$ cat src/rtl/lift_pkg.sv
// lift_pkg: shared floor constants, scheduler state encoding and SW decode helper.
package lift_pkg;
  localparam int N_FLOORS = 9;
  localparam int FLOOR_W = 4;
  typedef enum logic [1:0] {IDLE, SERVE_UP, SERVE_DOWN} state_e;
  typedef struct packed {
    logic valid;
    logic [FLOOR_W-1:0] idx;
  } sel_t;
  function automatic sel_t onehot_to_idx(input logic [N_FLOORS-1:0] v);
    sel_t s;
    s = '0;
    for (int i = 0; i < N_FLOORS; i++) if (v[i]) s.idx = FLOOR_W'(i);
    s.valid = $onehot(v);
    return s;
  endfunction
endpackage

$ cat src/rtl/lift_request_scheduler_if.sv
// lift_request_scheduler_if: request inputs and target outputs between the panel/motion FSM and the scheduler.
interface lift_request_scheduler_if;
  import lift_pkg::*;
  logic [N_FLOORS-1:0] SW;
  logic KEY0;
  logic [FLOOR_W-1:0] current_floor;
  logic arrived;
  logic [FLOOR_W-1:0] target_floor;
  logic target_valid;
  logic [N_FLOORS-1:0] pending;
  logic dir_up;
  logic req_reject;
  modport master (output SW, KEY0, current_floor, arrived,
                  input target_floor, target_valid, pending, dir_up, req_reject);
  modport slave (input SW, KEY0, current_floor, arrived,
                 output target_floor, target_valid, pending, dir_up, req_reject);
endinterface

$ cat src/rtl/key_debouncer.sv
// key_debouncer: 2-flop synchroniser, optional stable-level counter (LIFT_DEBOUNCE_EN), press pulse on 1->0.
module key_debouncer #(
  parameter int DEB_CYCLES = 1000000
) (
  input  logic clk,
  input  logic rst_n,
  input  logic key_i,
  output logic press_o
);
  logic [1:0] sync_q;
  logic deb_lvl, prev_q;
  always_ff @(posedge clk or negedge rst_n)
    if (!rst_n) begin
      sync_q <= 2'b11;
      prev_q <= 1'b1;
    end else begin
      sync_q <= {sync_q[0], key_i};
      prev_q <= deb_lvl;
    end
`ifdef LIFT_DEBOUNCE_EN
  localparam int CW = $clog2(DEB_CYCLES + 1);
  logic [CW-1:0] cnt_q;
  logic lvl_q;
  always_ff @(posedge clk or negedge rst_n)
    if (!rst_n) begin
      cnt_q <= '0;
      lvl_q <= 1'b1;
    end else if (sync_q[1] == lvl_q) begin
      cnt_q <= '0;
    end else if (cnt_q == CW'(DEB_CYCLES - 1)) begin
      cnt_q <= '0;
      lvl_q <= sync_q[1];
    end else begin
      cnt_q <= cnt_q + 1'b1;
    end
  assign deb_lvl = lvl_q;
`else
  logic unused_deb;
  assign unused_deb = (DEB_CYCLES > 0);
  assign deb_lvl = sync_q[1];
`endif
  assign press_o = prev_q & ~deb_lvl;
endmodule

$ cat src/rtl/lift_request_scheduler.sv
// lift_request_scheduler: latches debounced floor calls and picks the next target with a SCAN policy.
// Debounce counter is built only when LIFT_DEBOUNCE_EN is defined.
module lift_request_scheduler
  import lift_pkg::*;
#(
  parameter int DEB_CYCLES = 1000000
) (
  input logic CLOCK_50,
  input logic RESET_N,
  lift_request_scheduler_if.slave bus
);
  logic press, cf_ok, at, up_v, dn_v, go_up, rej_d, rej_q;
  sel_t sel;
  state_e state_q;
  logic [N_FLOORS-1:0] cf_oh, clr_m, set_m, eff, pending_d, pending_q;
  logic [FLOOR_W-1:0] up_idx, dn_idx, tgt_q;
  logic valid_q, dir_q;
  key_debouncer #(.DEB_CYCLES(DEB_CYCLES)) u_key (
    .clk(CLOCK_50), .rst_n(RESET_N), .key_i(bus.KEY0), .press_o(press)
  );
  // cf_oh is zero for an out-of-range floor, so arrival and the at-floor test vanish there
  assign cf_oh = N_FLOORS'(1) << bus.current_floor;
  assign cf_ok = bus.current_floor < FLOOR_W'(N_FLOORS);
  assign sel = onehot_to_idx(bus.SW);
  assign clr_m = bus.arrived ? cf_oh : '0;
  assign set_m = (press && sel.valid && !(state_q == IDLE && sel.idx == bus.current_floor))
                 ? N_FLOORS'(1) << sel.idx : '0;
  assign pending_d = (pending_q | set_m) & ~clr_m;
  assign rej_d = press & ~sel.valid;
  // The scheduler sees the bitmap with the arriving floor already served
  assign eff = pending_q & ~clr_m;
  assign at = |(eff & cf_oh);
  always_comb begin
    up_v = 1'b0;
    dn_v = 1'b0;
    up_idx = '0;
    dn_idx = '0;
    for (int i = N_FLOORS - 1; i >= 0; i--)
      if (eff[i] && FLOOR_W'(i) > bus.current_floor) begin
        up_v = 1'b1;
        up_idx = FLOOR_W'(i);
      end
    for (int i = 0; i < N_FLOORS; i++)
      if (eff[i] && FLOOR_W'(i) < bus.current_floor) begin
        dn_v = 1'b1;
        dn_idx = FLOOR_W'(i);
      end
  end
  assign go_up = !at && up_v && (!dn_v || (up_idx - bus.current_floor) < (bus.current_floor - dn_idx));
  always_ff @(posedge CLOCK_50 or negedge RESET_N)
    if (!RESET_N) begin
      pending_q <= '0;
      rej_q <= 1'b0;
    end else begin
      pending_q <= pending_d;
      rej_q <= rej_d;
    end
  always_ff @(posedge CLOCK_50 or negedge RESET_N)
    if (!RESET_N) begin
      state_q <= IDLE;
      tgt_q <= '0;
      valid_q <= 1'b0;
      dir_q <= 1'b1;
    end else if (cf_ok) begin
      valid_q <= 1'b1;
      case (state_q)
        SERVE_UP:
          if (up_v) tgt_q <= up_idx;
          else if (dn_v) begin
            state_q <= SERVE_DOWN;
            tgt_q <= dn_idx;
            dir_q <= 1'b0;
          end else if (at) tgt_q <= bus.current_floor;
          else begin
            state_q <= IDLE;
            valid_q <= 1'b0;
          end
        SERVE_DOWN:
          if (dn_v) tgt_q <= dn_idx;
          else if (up_v) begin
            state_q <= SERVE_UP;
            tgt_q <= up_idx;
            dir_q <= 1'b1;
          end else if (at) tgt_q <= bus.current_floor;
          else begin
            state_q <= IDLE;
            valid_q <= 1'b0;
            dir_q <= 1'b1;
          end
        default:
          if (go_up) begin
            state_q <= SERVE_UP;
            tgt_q <= up_idx;
            dir_q <= 1'b1;
          end else if (|eff) begin
            state_q <= SERVE_DOWN;
            tgt_q <= at ? bus.current_floor : dn_idx;
            dir_q <= 1'b0;
          end else begin
            valid_q <= 1'b0;
            dir_q <= 1'b1;
          end
      endcase
    end
  assign bus.pending = pending_q;
  assign bus.req_reject = rej_q;
  assign bus.target_floor = tgt_q;
  assign bus.target_valid = valid_q;
  assign bus.dir_up = dir_q;
endmodule

$ cat src/flat_wrapper.sv
// flat-port wrapper written by rule: the top's interface ports become plain ports
module lift_request_scheduler_flat import lift_pkg::*;
#(
  parameter int DEB_CYCLES = 1000000
)
  (CLOCK_50, RESET_N, bus_SW, bus_KEY0, bus_current_floor, bus_arrived, bus_target_floor, bus_target_valid, bus_pending, bus_dir_up, bus_req_reject);
  lift_request_scheduler_if bus_i ();
  input logic CLOCK_50;
  input logic RESET_N;
  input wire logic [$bits(bus_i.SW)-1:0] bus_SW;
  input wire logic [$bits(bus_i.KEY0)-1:0] bus_KEY0;
  input wire logic [$bits(bus_i.current_floor)-1:0] bus_current_floor;
  input wire logic [$bits(bus_i.arrived)-1:0] bus_arrived;
  output wire logic [$bits(bus_i.target_floor)-1:0] bus_target_floor;
  output wire logic [$bits(bus_i.target_valid)-1:0] bus_target_valid;
  output wire logic [$bits(bus_i.pending)-1:0] bus_pending;
  output wire logic [$bits(bus_i.dir_up)-1:0] bus_dir_up;
  output wire logic [$bits(bus_i.req_reject)-1:0] bus_req_reject;
  assign bus_i.SW = bus_SW;
  assign bus_i.KEY0 = bus_KEY0;
  assign bus_i.current_floor = bus_current_floor;
  assign bus_i.arrived = bus_arrived;
  assign bus_target_floor = bus_i.target_floor;
  assign bus_target_valid = bus_i.target_valid;
  assign bus_pending = bus_i.pending;
  assign bus_dir_up = bus_i.dir_up;
  assign bus_req_reject = bus_i.req_reject;
  lift_request_scheduler #(.DEB_CYCLES(DEB_CYCLES)) u_core (.CLOCK_50(CLOCK_50), .RESET_N(RESET_N), .bus(bus_i));
endmodule
$ cat config.mk
export PLATFORM = asap7
export DESIGN_NAME = lift_request_scheduler_flat
export DESIGN_NICKNAME = d
export VERILOG_FILES = /design/src/rtl/lift_pkg.sv /design/src/rtl/lift_request_scheduler_if.sv /design/src/rtl/key_debouncer.sv /design/src/rtl/lift_request_scheduler.sv /design/src/flat_wrapper.sv
export SDC_FILE = /design/constraint.sdc
export NUM_CORES = 1
export LEC_CHECK = 0
export BUFFER_PORTS_ARGS = -buffer_cell BUFx2_ASAP7_75t_R
export CAP_MARGIN = 30
export CELL_PAD_IN_SITES_DETAIL_PLACEMENT = 1
export CELL_PAD_IN_SITES_GLOBAL_PLACEMENT = 2
export CORE_ASPECT_RATIO = 1.5
export CORE_UTILIZATION = 41
export CORNER = TC
export CTS_CLUSTER_SIZE = 28
export DETAILED_ROUTE_END_ITERATION = 8
export MAX_ROUTING_LAYER = M5
export PLACE_DENSITY = 0.89
export SLEW_MARGIN = 20
export SYNTH_ARGS = -nofsm -noshare
export SYNTH_HDL_FRONTEND = slang
export SYNTH_SLANG_ARGS = --single-unit
$ cat constraint.sdc
# times in ps, capacitances in fF
create_clock -name CLOCK_50 -period 1020 [get_ports CLOCK_50]
set_clock_uncertainty 20 [all_clocks]
set_input_delay 204 -clock CLOCK_50 [delete_from_list [all_inputs] [get_ports CLOCK_50]]
set_output_delay 204 -clock CLOCK_50 [all_outputs]
set_load 5 [all_outputs]
### Word-level counts from Yosys, hierarchy flattened

Index checks and enable logic that the tools add are counted.

* add/subtract/negate cells: 10
* magnitude comparators: 19
* equality and inequality tests: 8
* shift-type cells: 2
* muxes and demuxes: 76
* bitwise operators: 9
* reductions and logical operators: 33

Operator list (number)
* 4-bit 2-to-1 mux: 24
* 1-bit 2-to-1 mux: 33
* 9-bit bitwise AND: 3
* 1-bit logical AND: 22
* 2-bit 2-to-1 mux: 9
* 9-bit 2-to-1 mux: 2
* 9-bit OR reduction: 2
* 1-bit by 4-bit left shift with 9-bit output (first input constant): 2
* 3-bit by 4-bit greater-than comparator with 1-bit output (first input constant): 4
* 3-bit by 4-bit < comparator with 1-bit output (first input constant): 4
* 4-bit adder: 3
* 3-bit 2-to-1 mux: 4
* 9-bit inverter: 1
* 9-bit bitwise OR: 1
* 1-bit by 1-bit adder with 2-bit output: 4
* 2-bit by 4-bit greater-than comparator with 1-bit output (first input constant): 2
* 1-bit by 4-bit < comparator with 1-bit output (first input constant): 2
* 2-bit by 4-bit < comparator with 1-bit output (first input constant): 2
* 4-bit case mux with 2 select lines: 1
* 4-bit subtractor: 2
* 5-bit AND reduction: 1
* 4-bit by 1-bit adder with 4-bit output: 1
* 4-bit by 1-bit equality test with 1-bit output (second input constant): 1
* 4-bit equality test: 1
* other kinds (20): 26

* register bits after elaboration: 21

### Longest topological paths before layout

Gate-level depths: netlist of the first run.

* depth after elaboration: 19
* gate-level depth with buffers: 16
* gate-level depth less buffers: 14

### By module

A second synthesis of the first run with hierarchy kept.

* cells, all modules: 346
* area, all modules: 39.862 sq um

By module, submodules not included
* lift_request_scheduler: times used 1, cells an instance 339, area each 38.404 sq um, sequential area each 6.823 sq um
* key_debouncer: times used 1, cells an instance 7, area each 1.458 sq um, sequential area each 1.137 sq um

### Worst setup path after synthesis of the first run

OpenSTA, ideal clock, no wires.

* kind: input-to-reg
* from: input port bus_current_floor[0]
* to: register u_core.tgt_q[0], in the netlist u_core.bus.target_floor[0]
* arrival time: 634.1 ps
* required time: 981.0 ps
* path slack: 346.9 ps
* stages: 15
* path buffers: 2
* cell sequence: BUFx3 > BUFx3 > NAND2x1 > AO21x1 > NAND2x1 > AO21x1 > NAND2x1 > FAx1 > FAx1 > INVx1 > OA31x2 > OA31x2 > OR4x1 > AND3x1 > AO211x2

* word-level cells in the longest chain between the ends: 19

RTL lines
* start: declaration: line flat_wrapper.sv:12 `input wire logic [$bits(bus_i.current_floor)-1:0] bus_current_floor;`
* parallel branches: the longest is 19 deep, another holds 4-bit greater-than comparator
* end signal: assignment: line lift_request_scheduler.sv:68 `if (up_v) tgt_q <= up_idx;`
* end signal: assignment: line lift_request_scheduler.sv:71 `tgt_q <= dn_idx;`
* end signal: assignment: line lift_request_scheduler.sv:93 `tgt_q <= up_idx;`
* end: declaration: line lift_request_scheduler.sv:16 `logic [FLOOR_W-1:0] up_idx, dn_idx, tgt_q;`

Several ways; the timed one is not identified. The select of a mux whose other input is x is not followed.
A chain may end at the register's enable or synchronous reset.

### Final worst setup path of the first run

* from: input port bus_current_floor[3]
* to: register u_core.tgt_q[2], in the netlist u_core.bus.target_floor[2]

The elaborated chain is that of the path after synthesis.

==> results.sh, run 1 <==
export IMPL_status="finished clean"
export IMPL_synth_main_ff_cell="DFFASRHQNx1"
export IMPL_setup_tns_ps=0
export IMPL_final_cell_area_um2=47.21
export IMPL_layout_common_cells="INVx1, BUFx2, AO21x1, OA21x2, NAND2x1"
export IMPL_critPathRequiredTime_ps=1037
export IMPL_power_density_nw_per_um2=4070
export IMPL_hp_class="flip-flop to flip-flop"
export IMPL_die_y_um=14.51
export IMPL_num_rows=46
export IMPL_hold_viol=0
export IMPL_port_buffers=32
export IMPL_cts_made_buffers=3
export IMPL_drt_iter0_drc=83
export IMPL_max_stage_delay_ps=77
export IMPL_use_m3_pct=21.04
export IMPL_grt_pass1_wl_um=1692
export IMPL_fin_ws_ps=278.8
export IMPL_rsz0062_at_grt="false"
export IMPL_antennaDiodeCount=0
export IMPL_insertion_delay_ps=53
export IMPL_vias=3502
export IMPL_rrSetupSlack_ps=458
export IMPL_peakVddDrop_uv=831.7
export IMPL_ant_nets=0
export IMPL_multi_input_area_um2=31.08
export IMPL_min_period_over_period_pct=72.67
export IMPL_synth_cell_types=47
export IMPL_synth_cells=364
export IMPL_initial_utilization_pct=41.67
export IMPL_syn_area_um2=42.76
export IMPL_final_common_cell="INVx1"
export IMPL_io_pins=33
export IMPL_crit_path_start_kind="input port"
export IMPL_grt_pass1_vias=3442
export IMPL_clockBufferDepth=2
export IMPL_p_leak_uw=0.03188
export IMPL_drv_slew=0
export IMPL_fmax_mhz=1349
export IMPL_path_delay_family="simple AND/OR/NAND/NOR gates"
export IMPL_cts_tree="done"
export IMPL_grt_use_m4_pct=0.8260
export IMPL_syn_avg_cell_area_um2=0.1175
export IMPL_post_cts_resized=0
export IMPL_wl_m2_um=379
export IMPL_gp_congestion=0.6472
export IMPL_root_buffer="BUFx4"
export IMPL_cp_arrival_ps=758
export IMPL_regArea_um2=7.961
export IMPL_coreArea_um2=102.6
export IMPL_finalCriticalPeriod_ps=741.2
export IMPL_drt_vias_per_instance=7.118
export IMPL_busiest_layer="M3"
export IMPL_crit_type="input port to flip-flop"
export IMPL_final_util_pct=46.01
export IMPL_grtUsageTotal_pct=11.17
export IMPL_avgRoutedWirePerCell_um=2.157
export IMPL_cts_htree_levels=1
export IMPL_m4_length_um=44
export IMPL_final_setup_viol_count=0
export IMPL_dp_hpwl_um=861.2
export IMPL_drv_cap=0
export IMPL_grt_overflow=0
export IMPL_area_growth_syn_to_layout_pct=10.40
export IMPL_clock_sinks=21
export IMPL_place_area_um2=46.83
export IMPL_wl_m3_um=613
export IMPL_place_worst_setup_slack_ps=227.1
export IMPL_fillCellCount=746
export IMPL_clkTransAtPathRegs_ps=25
export IMPL_use_m2_pct=17.27
export IMPL_firstDrtPassIters=3
export IMPL_postCtsSetupBuffers=0
export IMPL_dieArea_um2=150.0
export IMPL_ys_async_sr_fraction_pct=100.0
export IMPL_crit_buf_inv=3
export IMPL_ys_seq_elements=21
export IMPL_fp_dieW_um=10.34
export IMPL_post_route_drc_count=0
export IMPL_crit_slowest_cell="OR3x1"
export IMPL_timing_critical_path_cells="BUFx2, INVx1, OR3x1, NAND2x1, NOR2x1, FAx1, XNOR2x2, INVx1, AND3x1, OA31x2, OA31x2, OR4x1, AND3x1, AO211x2"
export IMPL_drive_gt1_share_pct=35.75
export IMPL_max_slew_margin_pct=60.71
export IMPL_worstPathMaxFanout=32
export IMPL_p_total_uw=192.1
export IMPL_nets=421
export IMPL_synth_yosys_warnings=1
export IMPL_worst_setup_path_end_kind="flip-flop"
export IMPL_grt_max_degree=33
export IMPL_wl_um=1061
export IMPL_hold_buffers=0
export IMPL_yosysSeqAreaShare_pct=18.62
export IMPL_tightest_slew_ps=125.7
per-layer routing:
layer / vias up / part of all wire [%]
M7: - / 0
M6: 0 / 0
M5: 0 / 2.2
M4: 24 / 4.1
M3: 136 / 58
M2: 1981 / 36
M1: 1361 / -
flip-flops by register name (all words and copies together), names as in the netlist:
register,flops
u_core.state_q,2
u_core.bus.req_reject,1
u_core.bus.target_floor,4
u_core.u_key.prev_q,1
u_core.u_key.sync_q,2
u_core.bus.pending,9
u_core.bus.dir_up,1
u_core.bus.target_valid,1
through the flow:
step / cells / hold WS [ps]
after floorplan: 384 / 26.63
after global placement: 488 / 26.86
after detailed placement: 488 / 27.38
after CTS: 492 / 26.52
after global routing: 492 / 29.37
final: 492 / 26.43
layout make-up:
cell class              instances  area share, %
clock buffers                   4         0.8030
tie cells                      21          1.946
inverters                      42          3.922
repair buffers                 32          4.941
well taps                      92          5.683
flip-flops and latches         21          16.86
multi-input cells             280          65.84
logic make-up after synthesis:
group | Yosys count | share of synthesized area, %
AND/OR/NAND/NOR | 140 | 30.69
AO/OA/AOI/OAI | 127 | 36.96
buffers and inverters | 62 | 8.592
flip-flops | 21 | 18.62
XOR/XNOR | 8 | 3.000
adder cells (fa/ha/maj) | 5 | 2.046
other | 1 | 0.1023
worst paths after layout:
check | depth (start not counted) | startpoint | end
worst max-delay path | 14 | bus_current_floor[3] | u_core.bus.target_floor[2]
worst min-delay path | 1 | u_core.u_key.sync_q[0] | u_core.u_key.sync_q[1]
worst max register to register | 13 | u_core.bus.pending[4] | u_core.state_q[1]
worst min register to register | 1 | u_core.u_key.sync_q[0] | u_core.u_key.sync_q[1]
max in group asynchronous | 1 | RESET_N | u_core.bus.dir_up
min in group asynchronous | 1 | RESET_N | u_core.bus.req_reject
where the power goes:
group / switching, uW / internal (uW)
Combinational: 76.2 / 61.4
Sequential: 9.74 / 30.4
Clock: 8.06 / 6.33
synthesized netlist by cell type, types with 2 or more instances:
library cell | n | area share [%]
OA22x2 | 3 | 1.0
XNOR2x2 | 3 | 1.1
OR2x2 | 16 | 3.3
OA21x2 | 27 | 6.4
AO21x1 | 27 | 5.5
BUFx6f | 3 | 1.0
MAJx2 | 2 | 0.61
OR3x1 | 22 | 4.5
AND3x2 | 2 | 0.48
DFFASRHQNx1 | 21 | 19
XOR2x2 | 5 | 1.9
AOI21x1 | 11 | 3.0
AOI221x1 | 3 | 1.4
OR4x1 | 12 | 2.9
AND5x1 | 2 | 0.55
AND3x1 | 15 | 3.1
BUFx3 | 7 | 1.4
AND4x1 | 5 | 1.2
AND2x2 | 22 | 4.5
OAI21x1 | 7 | 1.9
AO221x1 | 5 | 1.7
OA211x2 | 10 | 2.7
AOI22x1 | 11 | 3.8
AO22x1 | 3 | 0.92
OAI22x1 | 3 | 1.0
NOR3x1 | 2 | 0.75
AO31x2 | 3 | 1.6
NAND2x1 | 25 | 5.1
AO211x2 | 3 | 1.6
OA31x2 | 3 | 1.5
NOR2x1 | 10 | 2.0
NAND3x1 | 4 | 1.5
INVx1 | 41 | 4.2
FAx1 | 3 | 1.4
AO32x1 | 3 | 0.82
BUFx2 | 9 | 1.5
(Power assumes the default switching activity.)
==> run 2: changes to the inputs <==
--- a/config.mk
+++ b/config.mk
@@ -10,12 +10,12 @@
 export CELL_PAD_IN_SITES_DETAIL_PLACEMENT = 1
 export CELL_PAD_IN_SITES_GLOBAL_PLACEMENT = 2
 export CORE_ASPECT_RATIO = 1.5
-export CORE_UTILIZATION = 41
+export CORE_UTILIZATION = 35
 export CORNER = TC
 export CTS_CLUSTER_SIZE = 28
 export DETAILED_ROUTE_END_ITERATION = 8
 export MAX_ROUTING_LAYER = M5
-export PLACE_DENSITY = 0.89
+export PLACE_DENSITY = 0.81
 export SLEW_MARGIN = 20
 export SYNTH_ARGS = -nofsm -noshare
 export SYNTH_HDL_FRONTEND = slang
==> constraint.sdc (replaced) <==
# times in ps, capacitances in fF
create_clock -name CLOCK_50 -period 625 [get_ports CLOCK_50]
set_clock_uncertainty 20 [all_clocks]
set_input_delay 125 -clock CLOCK_50 [delete_from_list [all_inputs] [get_ports CLOCK_50]]
set_output_delay 125 -clock CLOCK_50 [all_outputs]
set_load 5 [all_outputs]
==> results.sh, run 2 (same netlist as run 1, synthesis figures left out) <==
export IMPL_cts_htree_levels=1
export IMPL_ant_nets=0
export IMPL_drt_iter0_drc=79
export IMPL_max_stage_delay_ps=54
export IMPL_peakVddDrop_uv=1474
export IMPL_worst_setup_path_end_kind="flip-flop"
export IMPL_drv_cap=0
export IMPL_p_switching_uw=153.2
export IMPL_grt_pass1_vias=3511
export IMPL_path_delay_family="simple AND/OR/NAND/NOR gates"
export IMPL_post_cts_resized=0
export IMPL_initial_utilization_pct=36.06
export IMPL_p_leak_uw=0.03435
export IMPL_avgRoutedWirePerCell_um=2.124
export IMPL_max_slew_margin_pct=65.99
export IMPL_clockBufferDepth=2
export IMPL_pwr_share_seq_pct=20.7
export IMPL_finalCriticalPeriod_ps=559.3
export IMPL_drive_gt1_share_pct=38.81
export IMPL_grtUsageTotal_pct=10.17
export IMPL_insertion_delay_ps=53
export IMPL_min_period_over_period_pct=89.48
export IMPL_status="finished clean"
export IMPL_power_density_nw_per_um2=6450
export IMPL_crit_type="input port to flip-flop"
export IMPL_wl_um=1100
export IMPL_clkTransAtPathRegs_ps=24
export IMPL_cts_made_buffers=3
export IMPL_final_common_cell="INVx1"
export IMPL_hold_viol=0
export IMPL_crit_buf_inv=3
export IMPL_firstDrtPassIters=3
export IMPL_drv_slew=0
export IMPL_hold_buffers=0
export IMPL_grt_overflow=0
export IMPL_grt_max_degree=22
export IMPL_combPwrFrac_pct=72.0
export IMPL_antennaDiodeCount=0
export IMPL_worstPathMaxFanout=14
export IMPL_setup_tns_ps=0
export IMPL_hp_class="flip-flop to flip-flop"
export IMPL_num_rows=49
export IMPL_clock_sinks=21
export IMPL_tightest_slew_ps=108.8
export IMPL_internal_power_uw=164.1
export IMPL_vias=3601
export IMPL_final_setup_viol_count=0
export IMPL_multi_input_area_um2=31.08
export IMPL_largest_register_ffs=9
export IMPL_post_route_drc_count=0
export IMPL_io_pins=33
export IMPL_timing_critical_path_cells="BUFx2, BUFx3, OR4x1, OAI21x1, AO21x1, AND2x2, FAx1, FAx1, INVx1, OA31x2, OA31x2, OR4x1, AND3x1, AO211x2"
export IMPL_grt_pass1_wl_um=1759
export IMPL_clkPwrFrac_pct=7.3
export IMPL_fin_ws_ps=65.74
export IMPL_postCtsSetupBuffers=0
export IMPL_switching_share_pct=48.28
export IMPL_place_worst_setup_slack_ps=9.808
export IMPL_rsz0062_at_grt="false"
export IMPL_fmax_mhz=1788
export IMPL_root_buffer="BUFx4"
export IMPL_die_y_um=15.54
export IMPL_dieArea_um2=171.3
export IMPL_cts_tree="done"
export IMPL_nets=441
export IMPL_crit_path_start_kind="input port"
export IMPL_regArea_um2=7.961
export IMPL_cp_arrival_ps=576
export IMPL_drt_vias_per_instance=6.952
export IMPL_coreArea_um2=118.6
export IMPL_area_growth_syn_to_layout_pct=15.04
export IMPL_gp_congestion=0.6452
export IMPL_dp_hpwl_um=919
export IMPL_fp_dieW_um=11.03
export IMPL_crit_slowest_cell="FAx1"
export IMPL_fillCellCount=818
export IMPL_critPathRequiredTime_ps=642
export IMPL_port_buffers=32
export IMPL_layout_common_cells="INVx1, BUFx2, AO21x1, OA21x2, NAND2x1"
## run 2: cell type report
cell class / count / share of cell area [%]
clock buffers: 4 / 0.7706
inverters: 42 / 3.764
repair buffers: 52 / 8.417
multi-input cells: 280 / 63.19
well taps: 98 / 5.809
tie cells: 21 / 1.867
flip-flops and latches: 21 / 16.18
## run 2: power by group through the flow
stage / logic (uW) / registers, uW / clock network, uW
floorplan: 198 / 60.2 / 0
global placement: 226 / 66.9 / 0
detailed placement: 228 / 66.9 / 0
CTS: 228 / 65.9 / 23.6
global route: 238 / 67.1 / 24.8
finish: 228 / 65.8 / 23.1
## run 2: final timing paths
path                            depth (start not counted)                         end  slack, ps                    from
worst max-delay path                                   14  u_core.bus.target_floor[0]         66    bus_current_floor[1]
max in group asynchronous                               1      u_core.u_key.sync_q[0]        469                 RESET_N
worst min register to register                          1      u_core.u_key.sync_q[1]         26  u_core.u_key.sync_q[0]
min in group asynchronous                               1  u_core.bus.target_floor[2]         63                 RESET_N
worst max register to register                         14  u_core.bus.target_floor[0]         94   u_core.bus.pending[3]
worst min-delay path                                    1      u_core.u_key.sync_q[1]         26  u_core.u_key.sync_q[0]
## run 2: metal layers
layer  up-vias  routed length, um  global-route usage, %
M6           0                  0                      -
M2        2026                402                  15.81
M1        1401                  -                      -
M5           0                 20                  1.253
M7           -                  0                      -
M4          25                 51                  1.168
M3         149                626                  18.92
## run 2: stage by stage
step / std cells / util (%) / power [uW] / hold WS (ps) / instance area [um^2]
after global routing: 518 / 41.48 / 330.2 / 28.74 / 49.19
after floorplan: 384 / - / 258.4 / 26.63 / 43.64
after CTS: 518 / 41.48 / 317.6 / 26.52 / 49.19
after detailed placement: 514 / 41.16 / 294.5 / 27.39 / 48.81
after global placement: 514 / 41.16 / 292.6 / 26.83 / 48.81
final: 518 / 41.48 / 317.3 / 26.41 / 49.19
==> run 3: changes to the inputs <==
--- a/config.mk
+++ b/config.mk
@@ -15,7 +15,7 @@
 export CTS_CLUSTER_SIZE = 28
 export DETAILED_ROUTE_END_ITERATION = 8
 export MAX_ROUTING_LAYER = M5
-export PLACE_DENSITY = 0.81
+export PLACE_DENSITY = 0.77
 export SLEW_MARGIN = 20
 export SYNTH_ARGS = -nofsm -noshare
 export SYNTH_HDL_FRONTEND = slang
==> constraint.sdc (replaced) <==
# times in ps, capacitances in fF
create_clock -name CLOCK_50 -period 450 [get_ports CLOCK_50]
set_clock_uncertainty 20 [all_clocks]
set_input_delay 90 -clock CLOCK_50 [delete_from_list [all_inputs] [get_ports CLOCK_50]]
set_output_delay 90 -clock CLOCK_50 [all_outputs]
set_load 5 [all_outputs]
==> results.sh, run 3 (same netlist as run 1, synthesis figures left out) <==
export IMPL_die_y_um=15.54
export IMPL_post_route_drc_count=0
export IMPL_cts_htree_levels=1
export IMPL_place_area_um2=55.23
export IMPL_finalCriticalPeriod_ps=478.6
export IMPL_regArea_um2=7.961
export IMPL_cts_tree="done"
export IMPL_fin_ws_ps=-28.61
export IMPL_gp_congestion=0.6264
export IMPL_drive_gt1_share_pct=50.00
export IMPL_grtUsageTotal_pct=11.20
export IMPL_final_cell_area_um2=56.73
export IMPL_firstDrtPassIters=4
export IMPL_cts_made_buffers=3
export IMPL_grt_pass1_wl_um=1928
export IMPL_final_setup_viol_count=7
export IMPL_final_common_cell="BUFx3"
export IMPL_max_slew_margin_pct=67.63
export IMPL_area_growth_syn_to_layout_pct=32.66
export IMPL_wl_um=1199
export IMPL_worst_setup_path_end_kind="flip-flop"
export IMPL_hold_buffers=0
export IMPL_coreArea_um2=118.6
export IMPL_largest_register_ffs=9
export IMPL_avgRoutedWirePerCell_um=2.019
export IMPL_clockBufferDepth=2
export IMPL_crit_type="flip-flop to flip-flop"
export IMPL_fillCellCount=892
export IMPL_clock_sinks=21
export IMPL_worstPathMaxFanout=5
export IMPL_tightest_slew_ps=103.6
export IMPL_io_pins=33
export IMPL_nets=517
export IMPL_initial_utilization_pct=36.06
export IMPL_drt_iter0_drc=84
export IMPL_grt_max_degree=22
export IMPL_dp_cells=580
export IMPL_multi_input_area_um2=31.39
export IMPL_rsz0062_at_grt="true"
export IMPL_fp_dieW_um=11.03
export IMPL_crit_path_start_kind="flip-flop"
export IMPL_num_rows=49
export IMPL_dieArea_um2=171.3
export IMPL_vias=3853
export IMPL_layout_common_cells="BUFx3, INVx1, BUFx2, OA21x2, AO21x1"
export IMPL_hp_class="input port to flip-flop"
export IMPL_fmax_mhz=2089
export IMPL_hold_viol=0
export IMPL_power_density_nw_per_um2=8857
export IMPL_violations="negative setup slack"
export IMPL_clkTransAtPathRegs_ps=26
export IMPL_status="finished with violations"
export IMPL_root_buffer="BUFx4"
export IMPL_dp_hpwl_um=1029
export IMPL_port_buffers=32
export IMPL_insertion_delay_ps=54
export IMPL_place_worst_setup_slack_ps=-105.6
export IMPL_drt_vias_per_instance=6.487
export IMPL_grt_pass1_vias=3991
export IMPL_layout_cells_non_filler=594
export IMPL_ant_nets=0
export IMPL_drv_cap=0
export IMPL_drv_slew=0
export IMPL_rrSetupSlack_ps=-29
export IMPL_final_util_pct=47.84
export IMPL_min_period_over_period_pct=106.4
export IMPL_cp_arrival_ps=498
export IMPL_antennaDiodeCount=0
export IMPL_peakVddDrop_uv=2149
export IMPL_critPathRequiredTime_ps=470
export IMPL_p_leak_uw=0.04505
export IMPL_grt_overflow=0
export IMPL_setup_tns_ps=-182.7
==> run 3: through the flow <==
step                      total power (uW)  hold slack (ps)
after floorplan                      364.6            26.63
after global placement               455.4            26.88
after detailed placement             460.7            27.22
after CTS                            500.7            13.51
after global routing                 521.5            11.46
final                                502.4            13.05
==> run 3: path summary, 6_finish.rpt <==
check	startpoint	to	cells after the start
setup / recovery	u_core.bus.pending[5]	u_core.bus.target_floor[2]	14
hold / removal	bus_KEY0	u_core.u_key.sync_q[0]	1
setup reg to reg	u_core.bus.pending[5]	u_core.bus.target_floor[2]	14
hold reg to reg	u_core.u_key.sync_q[0]	u_core.u_key.sync_q[1]	1
max in group asynchronous	RESET_N	u_core.u_key.prev_q	1
min in group asynchronous	RESET_N	u_core.bus.target_floor[3]	1
==> run 3: layer usage <==
layer / up-vias / routed length [um] / GRT usage (%)
M7: - / 0 / -
M2: 2147 / 411 / 15.92
M1: 1554 / - / -
M3: 123 / 727 / 22.37
M5: 0 / 25 / 1.324
M4: 29 / 35 / 0.9114
M6: 0 / 0 / -
==> run 3: cell type report <==
class	instances	area share (%)
well taps	98	5.037
inverters	42	3.367
clock buffers	4	0.6682
flip-flops and latches	21	14.03
tie cells	21	1.619
multi-input cells	280	55.33
repair buffers	128	19.94
==> run 3: where the power goes <==
group,total (uW),leakage (uW),internal (uW),switching [uW]
Combinational,383,0.0410,191,192
Sequential,86.2,0.00363,68.9,17.3
Clock,33.2,0.000426,14.3,18.8
==> run 3: timing repair <==
action | in CTS | in global routing
setup endpoints to repair | 7 | 7
hold endpoints to repair | 0 | 0
gates resized for setup | 8 | 2
pin swaps | 14 | 5
setup buffers | 7 | 3
==> run 3: critical path, stage by stage (launching register included) <==
cell and delay [ps]:
DFFASRHQNx1 71, BUFx3 28, OA21x2 26, OA21x2 25, AO21x1 22, AND2x2 22, FAx1 23, XNOR2x2 41
INVx2 10, AND3x1 30, OA31x2 29, OA31x2 29, OR4x1 24, AND3x4 35, AO211x2 29
